File: config.mk
export PLATFORM = asap7
export DESIGN_NAME = fft_result_writer
export DESIGN_NICKNAME = d
export VERILOG_FILES = /design/src/rtl/fft_wr_pkg.sv /design/src/rtl/fft_wr_fifo.sv /design/src/rtl/fft_result_writer.sv
export SDC_FILE = /design/constraint.sdc
export NUM_CORES = 1
export LEC_CHECK = 0
export BUFFER_PORTS_ARGS = -buffer_cell BUFx4_ASAP7_75t_R
export CAP_MARGIN = 20
export CORE_MARGIN = 1.5
export CORE_UTILIZATION = 60
export CORNER = TC
export DETAILED_ROUTE_END_ITERATION = 10
export GPL_TIMING_DRIVEN = 1
export PLACE_DENSITY = 0.89
export SYNTH_ARGS = -nofsm -noshare
export SYNTH_HDL_FRONTEND = slang
export SYNTH_SLANG_ARGS = --single-unit
File: constraint.sdc
# times in ps, capacitances in fF
create_clock -name clk -period 1277 [get_ports clk]
set_clock_uncertainty 10 [all_clocks]
set_input_delay 63.85 -clock clk [delete_from_list [all_inputs] [get_ports clk]]
set_output_delay 63.85 -clock clk [all_outputs]
set_load 2 [all_outputs]
File: src/rtl/fft_wr_pkg.sv
// Shared types and constants for the FFT result writer.
// State encoding, word-to-byte address shift and default widths.
package fft_wr_pkg;

  typedef enum logic [1:0] {
    IDLE  = 2'd0,
    RUN   = 2'd1,
    FLUSH = 2'd2,
    DONE  = 2'd3
  } wr_state_t;

  localparam int WORD_SHIFT         = 2;
  localparam int DEF_DATA_W         = 32;
  localparam int DEF_ADDR_W         = 32;
  localparam int DEF_FIFO_DEPTH     = 4;

endpackage

File: src/rtl/fft_wr_fifo.sv
// Synchronous FIFO with registered full/empty flags and a sync clear.
// Latency: a push at edge N is visible at the head (empty=0) from cycle N+1.
// Backpressure: push ignored when full, pop ignored when empty; simultaneous push/pop keeps occupancy.
module fft_wr_fifo #(
  parameter int WIDTH = 32,
  parameter int DEPTH = 4
) (
  input  logic             clk,
  input  logic             rst,
  input  logic             clr,
  input  logic             push,
  input  logic [WIDTH-1:0] push_dat,
  input  logic             pop,
  output logic [WIDTH-1:0] head_dat,
  output logic             full,
  output logic             empty
);

  localparam int PW = $clog2(DEPTH);
  localparam logic [PW:0] DEPTH_C = (PW+1)'(DEPTH);
  localparam logic [PW:0] CNT_ONE = (PW+1)'(1);
  localparam logic [PW-1:0] PTR_ONE = PW'(1);

  logic [WIDTH-1:0] mem [DEPTH];
  logic [PW-1:0]    wr_ptr;
  logic [PW-1:0]    rd_ptr;
  logic [PW:0]      cnt;
  logic [PW:0]      cnt_nxt;
  logic             do_push;
  logic             do_pop;

  assign do_push  = push && !full;
  assign do_pop   = pop && !empty;
  assign head_dat = mem[rd_ptr];

  always_comb begin
    cnt_nxt = cnt;
    if (do_push && !do_pop)
      cnt_nxt = cnt + CNT_ONE;
    else if (do_pop && !do_push)
      cnt_nxt = cnt - CNT_ONE;
  end

  always_ff @(posedge clk) begin
    if (rst || clr) begin
      wr_ptr <= '0;
      rd_ptr <= '0;
      cnt    <= '0;
      full   <= 1'b0;
      empty  <= 1'b1;
    end else begin
      if (do_push) wr_ptr <= wr_ptr + PTR_ONE;
      if (do_pop)  rd_ptr <= rd_ptr + PTR_ONE;
      cnt   <= cnt_nxt;
      full  <= (cnt_nxt == DEPTH_C);
      empty <= (cnt_nxt == '0);
    end
  end

  // Storage needs no reset: the flags alone decide what is valid.
  always_ff @(posedge clk) begin
    if (do_push)
      mem[wr_ptr] <= push_dat;
  end

endmodule

File: src/rtl/fft_result_writer.sv
// Buffers FFT result words and writes them to offset + 4*index; done pulses once filesize words are written.
// Latency: word accepted at edge N may be presented on mem_we in cycle N+1; 1 word/cycle with ack held high.
// Backpressure: in_ready follows the registered FIFO full flag; writes hold until mem_ack. FFT_WR_BYTESWAP_EN byte-reverses mem_wdata.
module fft_result_writer
  import fft_wr_pkg::*;
#(
  parameter int DATA_W     = DEF_DATA_W,
  parameter int ADDR_W     = DEF_ADDR_W,
  parameter int FIFO_DEPTH = DEF_FIFO_DEPTH
) (
  input  logic              clk,
  input  logic              rst,
  input  logic              start,
  input  logic [ADDR_W-1:0] offset,
  input  logic [ADDR_W-1:0] filesize,
  input  logic [DATA_W-1:0] in_data,
  input  logic              in_valid,
  output logic              in_ready,
  output logic [ADDR_W-1:0] mem_addr,
  output logic [DATA_W-1:0] mem_wdata,
  output logic              mem_we,
  input  logic              mem_ack,
  output logic              busy,
  output logic              done
);

  localparam logic [ADDR_W-1:0] CNT_ONE = ADDR_W'(1);

  wr_state_t         state_q;
  wr_state_t         state_d;
  logic [ADDR_W-1:0] offset_q;
  logic [ADDR_W-1:0] filesize_q;
  logic [ADDR_W-1:0] acc_cnt;
  logic [ADDR_W-1:0] wr_cnt;
  logic              start_take;
  logic              accept;
  logic              pop;
  logic              fifo_full_q;
  logic              fifo_empty_q;
  logic [DATA_W-1:0] head_dat;
  logic [DATA_W-1:0] head_fmt;

  assign accept = in_valid && in_ready;
  assign pop    = mem_we && mem_ack;

  fft_wr_fifo #(
    .WIDTH (DATA_W),
    .DEPTH (FIFO_DEPTH)
  ) u_fifo (
    .clk      (clk),
    .rst      (rst),
    .clr      (start_take),
    .push     (accept),
    .push_dat (in_data),
    .pop      (pop),
    .head_dat (head_dat),
    .full     (fifo_full_q),
    .empty    (fifo_empty_q)
  );

  always_ff @(posedge clk) begin
    if (rst) state_q <= IDLE;
    else     state_q <= state_d;
  end

  // in_ready depends only on registered state, never on mem_ack.
  always_comb begin
    state_d    = state_q;
    start_take = 1'b0;
    in_ready   = 1'b0;
    mem_we     = 1'b0;
    busy       = 1'b0;
    done       = 1'b0;
    case (state_q)
      IDLE: begin
        if (start) begin
          start_take = 1'b1;
          state_d    = (filesize == '0) ? DONE : RUN;
        end
      end
      RUN: begin
        busy     = 1'b1;
        in_ready = !fifo_full_q && (acc_cnt < filesize_q);
        mem_we   = !fifo_empty_q;
        if (in_valid && !fifo_full_q && (acc_cnt < filesize_q)
            && (acc_cnt + CNT_ONE == filesize_q))
          state_d = FLUSH;
      end
      FLUSH: begin
        busy   = 1'b1;
        mem_we = !fifo_empty_q;
        if (!fifo_empty_q && mem_ack && (wr_cnt + CNT_ONE == filesize_q))
          state_d = DONE;
      end
      DONE: begin
        done    = 1'b1;
        state_d = IDLE;
      end
      default: state_d = IDLE;
    endcase
  end

  always_ff @(posedge clk) begin
    if (rst) begin
      offset_q   <= '0;
      filesize_q <= '0;
      acc_cnt    <= '0;
      wr_cnt     <= '0;
    end else if (start_take) begin
      offset_q   <= offset;
      filesize_q <= filesize;
      acc_cnt    <= '0;
      wr_cnt     <= '0;
    end else begin
      if (accept) acc_cnt <= acc_cnt + CNT_ONE;
      if (pop)    wr_cnt  <= wr_cnt + CNT_ONE;
    end
  end

`ifdef FFT_WR_BYTESWAP_EN
  always_comb begin
    head_fmt = '0;
    for (int b = 0; b < DATA_W/8; b++)
      head_fmt[DATA_W-1-8*b -: 8] = head_dat[8*b +: 8];
  end
`else
  assign head_fmt = head_dat;
`endif

  // Address wraps silently modulo 2^ADDR_W; outputs are zero while no write is pending.
  assign mem_addr  = mem_we ? (offset_q + (wr_cnt << WORD_SHIFT)) : '0;
  assign mem_wdata = mem_we ? head_fmt : '0;

endmodule

==> results.md, run 1 <==
- Leak Pwr: 255 nW
- Critical path fanouts, max: 10
- Synth area leader: DFFHQNx1
- Status: complete, no violations
- Worst R2R Path Depth: 11
- Reg-to-reg slack, setup: 656 ps
- R2r endpoint: state_q[0]
- Async S/R FF share, synth: 0%
- CP bufs+invs: 1
- Power per cell area: 2690 mW/mm2
- Startpoint types: register
- Crit-path leading delay family: simple AND/OR/NAND/NOR gates
- Largest net degree at the start of global routing: 75
- CP most frequent cell: OA21x2
- Nets: 2143
- Synthesized net count: 1952
- Worst VDD drop: 1010 uV
- Critical-path top delay cell: DFFHQNx1
- TNS Setup: 0 ps
- Ports: 169
- Clk slew on worst S/H paths: 15 ps
- Dpl hpwl: 3350 um
- DR iter-0 viols: 444
- First-pass GRT wire length: 7680 um
- M3 WL: 2490 um
- Synth warn: 1
- Post-Syn Area: 236 um2
- Vias per cell: 7.79
- Drt pass-1 iters: 4
- RD Place Congestion: 0.571
- CORE AREA: 384 um2
- Worst Path Arrival: 596 ps
- Crit path kind: register to output pin
- CTS tree: built
- Wirelength, routed: 4910 um
- Maximum clock path buffer count: 3
- Num CTS Buffers: 34
- GRT Residual Overflow: 0
- Total via count in the routed design: 17100
- Final worst slack: 607 ps
- Initial Util: 61.4%
- Hold path endpoint: u_fifo.mem[3][4]
- M2 WL: 1740 um
- Max Freq: 1490 MHz
- DRC viols: 0
- Syn avg cell area: 0.127 um2
- FP Rows: 72
- Worst slew margin: 12.0%
- Kind of end point of the critical path: output pin
- Port bufs: 168
- CP Cell Sequence: NOR2x1, FAx1, MAJx2, OA21x2, OR3x1, AO32x1, OA21x2, OR4x1, AND5x1, AO22x1, XOR2x2, AND2x2, BUFx4
- Tmin final: 670 ps
- Synth top area share: 33.3%
- # diodes: 0
- Crit-path max cell delay: 85 ps
- Final hold violation count: 0
- Routed len/inst: 2.23 um
- Die Wd: 22.8 um
- Netlist cell types: 43
- Worst skew pair latency: 98 ps
- Reg2Reg Launch Point: acc_cnt[0]
- Clock net sink count: 269
- Fin crit share: 52.5%
- Die area: 521 um2
- Die H: 22.8 um
- Critical Path RT: 1203 ps
- Clock root buffer: BUFx4
- Top FF cell, synth: DFFHQNx1
- Slew at the pin closest to its max-slew limit: 282 ps
- Hold depth: 3
- Pre-CTS WS: 670 ps
- Vias in the first global route: 15600
- Post-synthesis sequential area ratio: 33.3%
- Fraction of layout cells with a size suffix above 1: 45.8%
- Top cells by area, synth: DFFHQNx1 33%, OA211x2 7.9%, NAND2x1 7.7%
- Gr usage total: 10.9%
- DRT antenna net count: 0
- Hold Crit Class: primary input to register
- H-Tree Depth: 2
- MaxCap Viol Count: 0
- Hold path start: in_data[4]
- Area grow syn2layout: 12.1%
- M4 routed WL: 562 um
- Most numerous cell in the Yosys netlist: DFFHQNx1
- #FFs+latches synth: 269
- RSZ-0062 raised after global routing: false
- Commonest cells in the netlist: 269 x DFFHQNx1, 208 x NAND2x1, 159 x OA211x2
- FILL cells: 1682
- Max-slew violations: 0
- Gate Count Post-Synth: 1850
- Final setup viols: 0
power breakdown:
group          internal, mW  leakage, nW  switching [mW]  total, mW
logic                 0.102          185          0.0614      0.164
clock network         0.124         11.2          0.0874      0.211
registers             0.303         59.4          0.0331      0.336
total                 0.528          255           0.182      0.710
sequential cells by signal (all words and copies together), names as in the netlist, named ones only:
name / cells
u_fifo.cnt: 3
u_fifo.rd_ptr: 2
wr_cnt: 32
offset_q: 32
filesize_q: 32
acc_cnt: 32
u_fifo.mem: 128
u_fifo.empty: 1
u_fifo.wr_ptr: 2
state_q: 2
u_fifo.full: 1
worst max-delay path by stage:
stage                     startpoint      endpoint  slack, ps  depth (start not counted)
after CTS                  wr_cnt[0]  mem_addr[30]        606                         13
after global routing       wr_cnt[0]  mem_addr[30]        585                         13
after floorplan            wr_cnt[0]  mem_addr[30]        773                         13
final                      wr_cnt[0]  mem_addr[30]        607                         13
after global placement    acc_cnt[0]    state_q[1]        678                         10
after detailed placement  acc_cnt[0]    state_q[1]        670                         10
layout make-up:
type	count	area (um2)	share of cell area, %
Inverter	128	5.61	2.12
Tap cell	144	4.20	1.59
Timing Repair Buffer	293	26.4	10.0
Sequential cell	269	78.5	29.7
Clock buffer	51	8.28	3.13
Multi-Input combinational cell	1315	141	53.5
stage by stage:
stage,util (%),cells,hold WS (ps),area (um2),total power [mW]
3_5_place_dp,64.5,2036,57.2,248,0.498
2_1_floorplan,-,1850,49.5,236,0.474
5_1_grt,68.8,2200,-0.00482,264,0.728
6_report,68.8,2200,4.83,264,0.710
3_3_place_gp,64.5,2036,56.4,248,0.495
4_1_cts,68.5,2186,0.813,263,0.709
per-layer routing:
metal / track usage (%) / vias up / part of all wire [%]
M7: 0 / - / 0
M3: 23.1 / 1059 / 51
M6: 0 / 0 / 0
M2: 24.4 / 9250 / 35
M5: 2.41 / 2 / 2.5
M1: - / 6678 / -
M4: 2.76 / 139 / 11
cells in the final DEF (no fill, tap or decap), types with 12 or more instances in the layout:
cell type,n
DFFHQNx1,268
BUFx3,12
AND3x1,54
BUFx4,173
AO21x1,131
OR2x2,55
OR4x1,26
NAND2x1,208
AND2x2,64
OA21x2,96
BUFx2,122
OR5x1,18
XNOR2x2,113
AND4x1,12
MAJx2,32
OAI21x1,34
OA211x2,159
NOR2x1,116
INVx1,127
BUFx8,30
OR3x1,65
XOR2x2,60
worst register-to-register path, stage by stage, from the launching register on:
cell and delay (ps):
DFFHQNx1 78, OR4x1 79, OR5x1 99, OR4x2 71
OR5x1 81, NOR2x2 20, XNOR2x1 24, AND5x1 41
AND5x1 42, AO21x2 25, AOI211x1 18, BUFx2 25
kinds of logic after synthesis:
group | Yosys count | share of synthesized area, %
simple gates | 639 | 24.6
compound gates | 469 | 21.7
flops | 269 | 33.3
buf+inv | 266 | 6.77
xor+xnor | 174 | 11.8
fa+ha+maj | 33 | 1.87
repair_timing:
action / 4_1_cts / 5_1_grt
hold endpoints to repair: 193 / 22
setup buffers: 0 / 0
endpoints found under the setup margin: 0 / 0
hold buffers: 99 / 14
gates resized for setup: 0 / 0
No activity file was read; power rests on OpenSTA's default activity.
==> inputs of run 2 (changes only) <==
--- a/config.mk
+++ b/config.mk
@@ -5,6 +5,7 @@
 export SDC_FILE = /design/constraint.sdc
 export NUM_CORES = 1
 export LEC_CHECK = 0
+export ABC_AREA = 1
 export BUFFER_PORTS_ARGS = -buffer_cell BUFx4_ASAP7_75t_R
 export CAP_MARGIN = 20
 export CORE_MARGIN = 1.5
==> constraint.sdc (replaced) <==
# times in ps, capacitances in fF
create_clock -name clk -period 640 [get_ports clk]
set_clock_uncertainty 10 [all_clocks]
set_input_delay 32 -clock clk [delete_from_list [all_inputs] [get_ports clk]]
set_output_delay 32 -clock clk [all_outputs]
set_load 2 [all_outputs]
==> run 2 against run 1 <==
Against the previous run:
- largest cell class unchanged
- die area up 7.6%
- first-iteration DRC count shrank 2.3%
- global-route usage is 1.4 points higher
- register-to-register slack got worse by 520 ps
- sequential power increased by 130%
- via count is 16% higher
- total power rose to 2.6 times the previous value
- critical endpoint is now mem_addr[22]
- synthesized cell count increased by 14%
- count of clock-buffer cells in the layout rose by 1
- sequential cell count unchanged
==> results.md, run 2 <==
- Gate Count Post-Synth: 2109
- FILL cells: 1871
- CORE AREA: 423 um2
- Fin crit share: 93.2%
- Placed cells: 2322
- Most numerous cell in the Yosys netlist: NAND2x1
- TNS Setup: 0 ps
- Top FF cell, synth: DFFHQNx1
- FP Rows: 76
- Power per cell area: 6160 mW/mm2
- Drt pass-1 iters: 4
- Startpoint types: register
- Syn avg cell area: 0.122 um2
- Fin Hold WS: 8.27 ps
- Overall power consumption: 1.86 mW
- Non-filler cells, final: 2730
- Crit-path max cell delay: 79 ps
- Area grow syn2layout: 18.0%
- Seq. cell area: 78.5 um2
- #FFs+latches synth: 269
- Gr usage total: 12.3%
- Clock net sink count: 269
- MaxCap Viol Count: 0
- Tmin final: 596 ps
- Critical Path RT: 598 ps
- Synthesized net count: 2211
- Pre-CTS WS: 159 ps
- Routed len/inst: 2.16 um
- Hold Crit Class: primary input to register
- DR iter-0 viols: 434
- Initial Util: 60.6%
- Fraction of layout cells with a size suffix above 1: 41.5%
- Nets: 2663
- Maximum clock path buffer count: 3
- Worst skew pair latency: 103 ps
- Status: complete, no violations
- GRT Residual Overflow: 0
- Multi-input combinational cell area: 159 um2
- Clock root buffer: BUFx4
- DRC viols: 0
- Port bufs: 168
- Crit path kind: register to output pin
- CP Cell Sequence: INVx1, NAND2x1, INVx1, FAx1, INVx1, AND2x2, OR3x1, AND2x2, AOI21x1, OAI21x1, AO21x1, NAND2x1, AND2x2, NOR2x1, NAND2x1, AOI21x1, BUFx4
- Dpl hpwl: 3940 um
- Final worst slack: 43.5 ps
- Synth warn: 1
- Slew at the pin closest to its max-slew limit: 270 ps
- Total via count in the routed design: 19900
- Synth area leader: DFFHQNx1
- Commonest cells in the netlist: 270 x NAND2x1, 269 x DFFHQNx1, 243 x AO21x1
- Most frequent cells in the layout: 365 x BUFx2, 270 x NAND2x1, 268 x DFFHQNx1
- Die area: 560 um2
- Netlist cell types: 36
- Max Freq: 1680 MHz
- Max-slew violations: 0
- DRT antenna net count: 0
- First-pass GRT wire length: 9250 um
- Top cells by area, synth: DFFHQNx1 31%, NAND2x1 9.2%, OA21x2 8.5%
- Post-synthesis sequential area ratio: 30.6%
- # diodes: 0
- Setup Buffers After CTS: 0
- Largest register FFs: 128
- RSZ-0062 raised after global routing: false
- Clk slew on worst S/H paths: 16 ps
- Post-CTS sizing: 0
- Die Wd: 23.7 um
- Leak Pwr: 289 nW
- Ports: 169
- Top reg by flops: u_fifo.mem
- Synth top area share: 30.6%
- H-Tree Depth: 2
- Vias in the first global route: 18900
- Largest net degree at the start of global routing: 72
- Worst VDD drop: 3050 uV
- Critical path fanouts, max: 7
- CTS tree: built
- Worst Path Arrival: 554 ps
- Critical-path top delay cell: DFFHQNx1
- Worst slew margin: 15.7%
- Async S/R FF share, synth: 0%
- Num CTS Buffers: 35
- Final setup viols: 0
- RD Place Congestion: 0.599
- Post-Syn Area: 256 um2
- Vias per cell: 7.27
- Final hold violation count: 0
- Die H: 23.7 um
- Wirelength, routed: 5900 um
- Kind of end point of the critical path: output pin
- Commonest non-fill, non-tap cell in the layout: BUFx2
## run 2: cell types whose count changed after synthesis, moves of 40 or more
| cell | before | now |
|---|---|---|
| OR3x1 | 65 | 22 |
| OA21x2 | 96 | 214 |
| NOR2x1 | 116 | 219 |
| NAND2x1 | 208 | 270 |
| INVx1 | 128 | 183 |
| AO21x1 | 131 | 243 |
| OA211x2 | 159 | 40 |
| XNOR2x2 | 113 | 25 |
| BUFx2 | 132 | 92 |
| OR2x2 | 55 | 1 |
| AOI21x1 | 10 | 125 |
## run 2: power by group
| group | internal, mW | switching (mW) | total [mW] | leakage, nW |
|---|---|---|---|---|
| Combinational | 0.374 | 0.326 | 0.700 | 219 |
| Clock | 0.218 | 0.182 | 0.401 | 10.1 |
| Sequential | 0.673 | 0.0889 | 0.762 | 59.3 |
## run 2: metrics by stage
| stage | area [um2] | util [%] |
|---|---|---|
| final | 303 | 71.5 |
| after global routing | 303 | 71.5 |
| after CTS | 301 | 71.1 |
| after detailed placement | 269 | 63.6 |
| after global placement | 269 | 63.6 |
| after floorplan | 256 | - |
## run 2: final timing paths
| kind | slack [ps] | depth (start not counted) | start | end |
|---|---|---|---|---|
| worst max-delay path | 44 | 17 | wr_cnt[0] | mem_addr[22] |
| worst min-delay path | 8 | 5 | filesize[13] | filesize_q[13] |
| worst max register to register | 139 | 12 | acc_cnt[23] | u_fifo.mem[1][29] |
| worst min register to register | 56 | 1 | acc_cnt[27] | acc_cnt[27] |
## run 2: cell families after synthesis
group / Yosys count / synth area share (%)
simple gates: 710 / 26.4
compound gates: 690 / 27.6
buf+inv: 310 / 7.39
flops: 269 / 30.6
xor+xnor: 123 / 7.70
fa+ha+maj: 7 / 0.387
## run 2: layout make-up
cell class	count	share of cell area (%)
clock inverters	2	0.0626
inverters	187	2.75
flip-flops and latches	269	25.9
repair buffers	538	14.8
multi-input cells	1530	52.6
well taps	152	1.46
clock buffers	52	2.49
## run 2: what timing repair did
| item | in CTS | in global routing |
|---|---|---|
| endpoints found under the hold margin | 201 | 21 |
| hold buffers | 334 | 20 |
| endpoints found under the setup margin | 0 | 0 |
## run 2: worst max-delay path: cells and delay by family (launching register included)
kind | cells | cell delay, ps
compound gates | 4 | 92
buf+inv | 4 | 84
flops | 1 | 79
simple gates | 8 | 171
fa+ha+maj | 1 | 22
## run 2: per-layer routing
| metal | global-route usage (%) | wire length, um |
|---|---|---|
| M3 | 27.8 | 3110 |
| M2 | 26.1 | 1980 |
| M4 | 3.00 | 619 |
| M6 | 0 | 0 |
| M7 | 0 | 0 |
| M5 | 2.47 | 183 |
==> inputs of run 3 (changes only) <==
--- a/config.mk
+++ b/config.mk
@@ -11,6 +11,7 @@
 export CORE_MARGIN = 1.5
 export CORE_UTILIZATION = 60
 export CORNER = TC
+export CTS_BUF_LIST = BUFx4_ASAP7_75t_R BUFx8_ASAP7_75t_R
 export DETAILED_ROUTE_END_ITERATION = 10
 export GPL_TIMING_DRIVEN = 1
 export PLACE_DENSITY = 0.89
==> run 3 against run 2 <==
Against the previous run:
- total power about the same
- final cell count increased by 0.11%
- global-route usage about the same
- clock power about the same
- register-to-register slack improved by 6 ps
- first-iteration DRC count increased by 3.5%
- routed wire length increased by 0.36%
- non-clock buffer count increased by 3
- worst setup slack got worse by 0.17 ps
- die area unchanged
- via count about the same
- largest cell class unchanged
==> results.md, run 3 (synthesis results as in run 2) <==
- DR iter-0 viols: 449
- Critical Path RT: 598 ps
- Worst skew pair latency: 102 ps
- Power per cell area: 6160 mW/mm2
- Seq. cell area: 78.5 um2
- Port bufs: 168
- First-pass GRT wire length: 9260 um
- Tmin final: 597 ps
- FP Rows: 76
- CTS tree: built
- Num CTS Buffers: 35
- Most frequent cells in the layout: 357 x BUFx2, 270 x NAND2x1, 268 x DFFHQNx1
- Max Freq: 1680 MHz
- Fraction of layout cells with a size suffix above 1: 41.6%
- Startpoint types: register
- Critical path fanouts, max: 7
- Clock net sink count: 269
- H-Tree Depth: 2
- Die Wd: 23.7 um
- RSZ-0062 raised after global routing: false
- Max-slew violations: 0
- Drt pass-1 iters: 4
- Die H: 23.7 um
- Vias in the first global route: 18900
- Wirelength, routed: 5920 um
- Routed len/inst: 2.17 um
- CORE AREA: 423 um2
- RD Place Congestion: 0.599
- Clock root buffer: BUFx4
- Maximum clock path buffer count: 3
- Largest net degree at the start of global routing: 72
- Worst VDD drop: 3000 uV
- Vias per cell: 7.27
- Hold Crit Class: primary input to register
- Gr usage total: 12.4%
- Initial Util: 60.6%
- Die area: 560 um2
- Kind of end point of the critical path: output pin
- Slew at the pin closest to its max-slew limit: 263 ps
- Nets: 2666
- TNS Setup: 0 ps
- DRT antenna net count: 0
- Total via count in the routed design: 19900
- Worst Path Arrival: 555 ps
- Worst slew margin: 17.8%
- DRC viols: 0
- GRT Residual Overflow: 0
- Dpl hpwl: 3940 um
- Final hold violation count: 0
- Multi-input combinational cell area: 159 um2
- Final Core Density: 71.5%
- Commonest non-fill, non-tap cell in the layout: BUFx2
- Largest register FFs: 128
- Top reg by flops: u_fifo.mem
- Final setup viols: 0
- MaxCap Viol Count: 0
- Area grow syn2layout: 18.1%
- Status: complete, no violations
- # diodes: 0
- Fin Hold WS: 5.91 ps
- Ports: 169
- Leak Pwr: 289 nW
- FILL cells: 1877
- Fin crit share: 93.2%
- Crit path kind: register to output pin
- Clk slew on worst S/H paths: 16 ps
[run 3: cell count changes in the layout (fill, tap and decap cells not counted)]
| cell | previous run | this run |
|---|---|---|
| BUFx2 | 365 | 357 |
| INVx2 | 7 | 10 |
| BUFx10 | 3 | 0 |
| BUFx8 | 30 | 33 |
| BUFx4f | 3 | 0 |
| BUFx4 | 173 | 184 |
[run 3: final timing paths]
check	depth (start not counted)	from	slack, ps	to
max	17	wr_cnt[0]	43	mem_addr[22]
max reg2reg	12	acc_cnt[23]	145	u_fifo.mem[1][30]
min	5	filesize[17]	6	filesize_q[17]
min reg2reg	1	acc_cnt[27]	55	acc_cnt[27]
[run 3: cell type report]
class	count	area share, %
well taps	152	1.46
clock buffers	49	2.45
multi-input cells	1530	52.5
repair buffers	541	14.8
clock inverters	5	0.120
flip-flops and latches	269	25.9
inverters	187	2.74
[run 3: layer usage]
| metal | up-vias | global-route usage [%] | part of all wire (%) | routed length [um] |
|---|---|---|---|---|
| M4 | 190 | 2.98 | 10 | 620 |
| M5 | 0 | 2.55 | 3.2 | 191 |
| M2 | 10600 | 26.1 | 34 | 1990 |
| M7 | - | 0 | 0 | 0 |
| M6 | 0 | 0 | 0 | 0 |
| M3 | 1225 | 27.8 | 53 | 3120 |
| M1 | 7835 | - | - | - |
[run 3: worst max-delay path, stage by stage (launching register included)]
cell and delay (ps):
DFFHQNx1 79, INVx1 19, NAND2x1 20, INVx1 16
FAx1 22, INVx1 15, AND2x2 25, OR3x1 27
AND2x2 24, AOI21x1 22, OAI21x1 24, AO21x1 36
NAND2x1 22, AND2x2 28, NOR2x1 12, NAND2x1 14
AOI21x1 11, BUFx4 34
[run 3: report_power, final]
group	switching (mW)	internal, mW	total, mW
Combinational	0.325	0.374	0.699
Sequential	0.0892	0.673	0.763
Clock	0.183	0.220	0.403
[run 3: stage by stage]
stage	setup slack [ps]	cell area, um2	total power [mW]	cells
after floorplan	212	256	1.30	2109
after global placement	162	269	1.37	2322
after detailed placement	159	269	1.38	2322
after CTS	45.7	301	1.85	2710
after global routing	15.5	303	1.92	2733
final	43.4	303	1.86	2733
[run 3: what timing repair did]
action	4_1_cts	5_1_grt
endpoints found under the setup margin	0	0
hold buffers	334	23
endpoints found under the hold margin	201	25
resized for setup	0	0
setup buffers	0	0
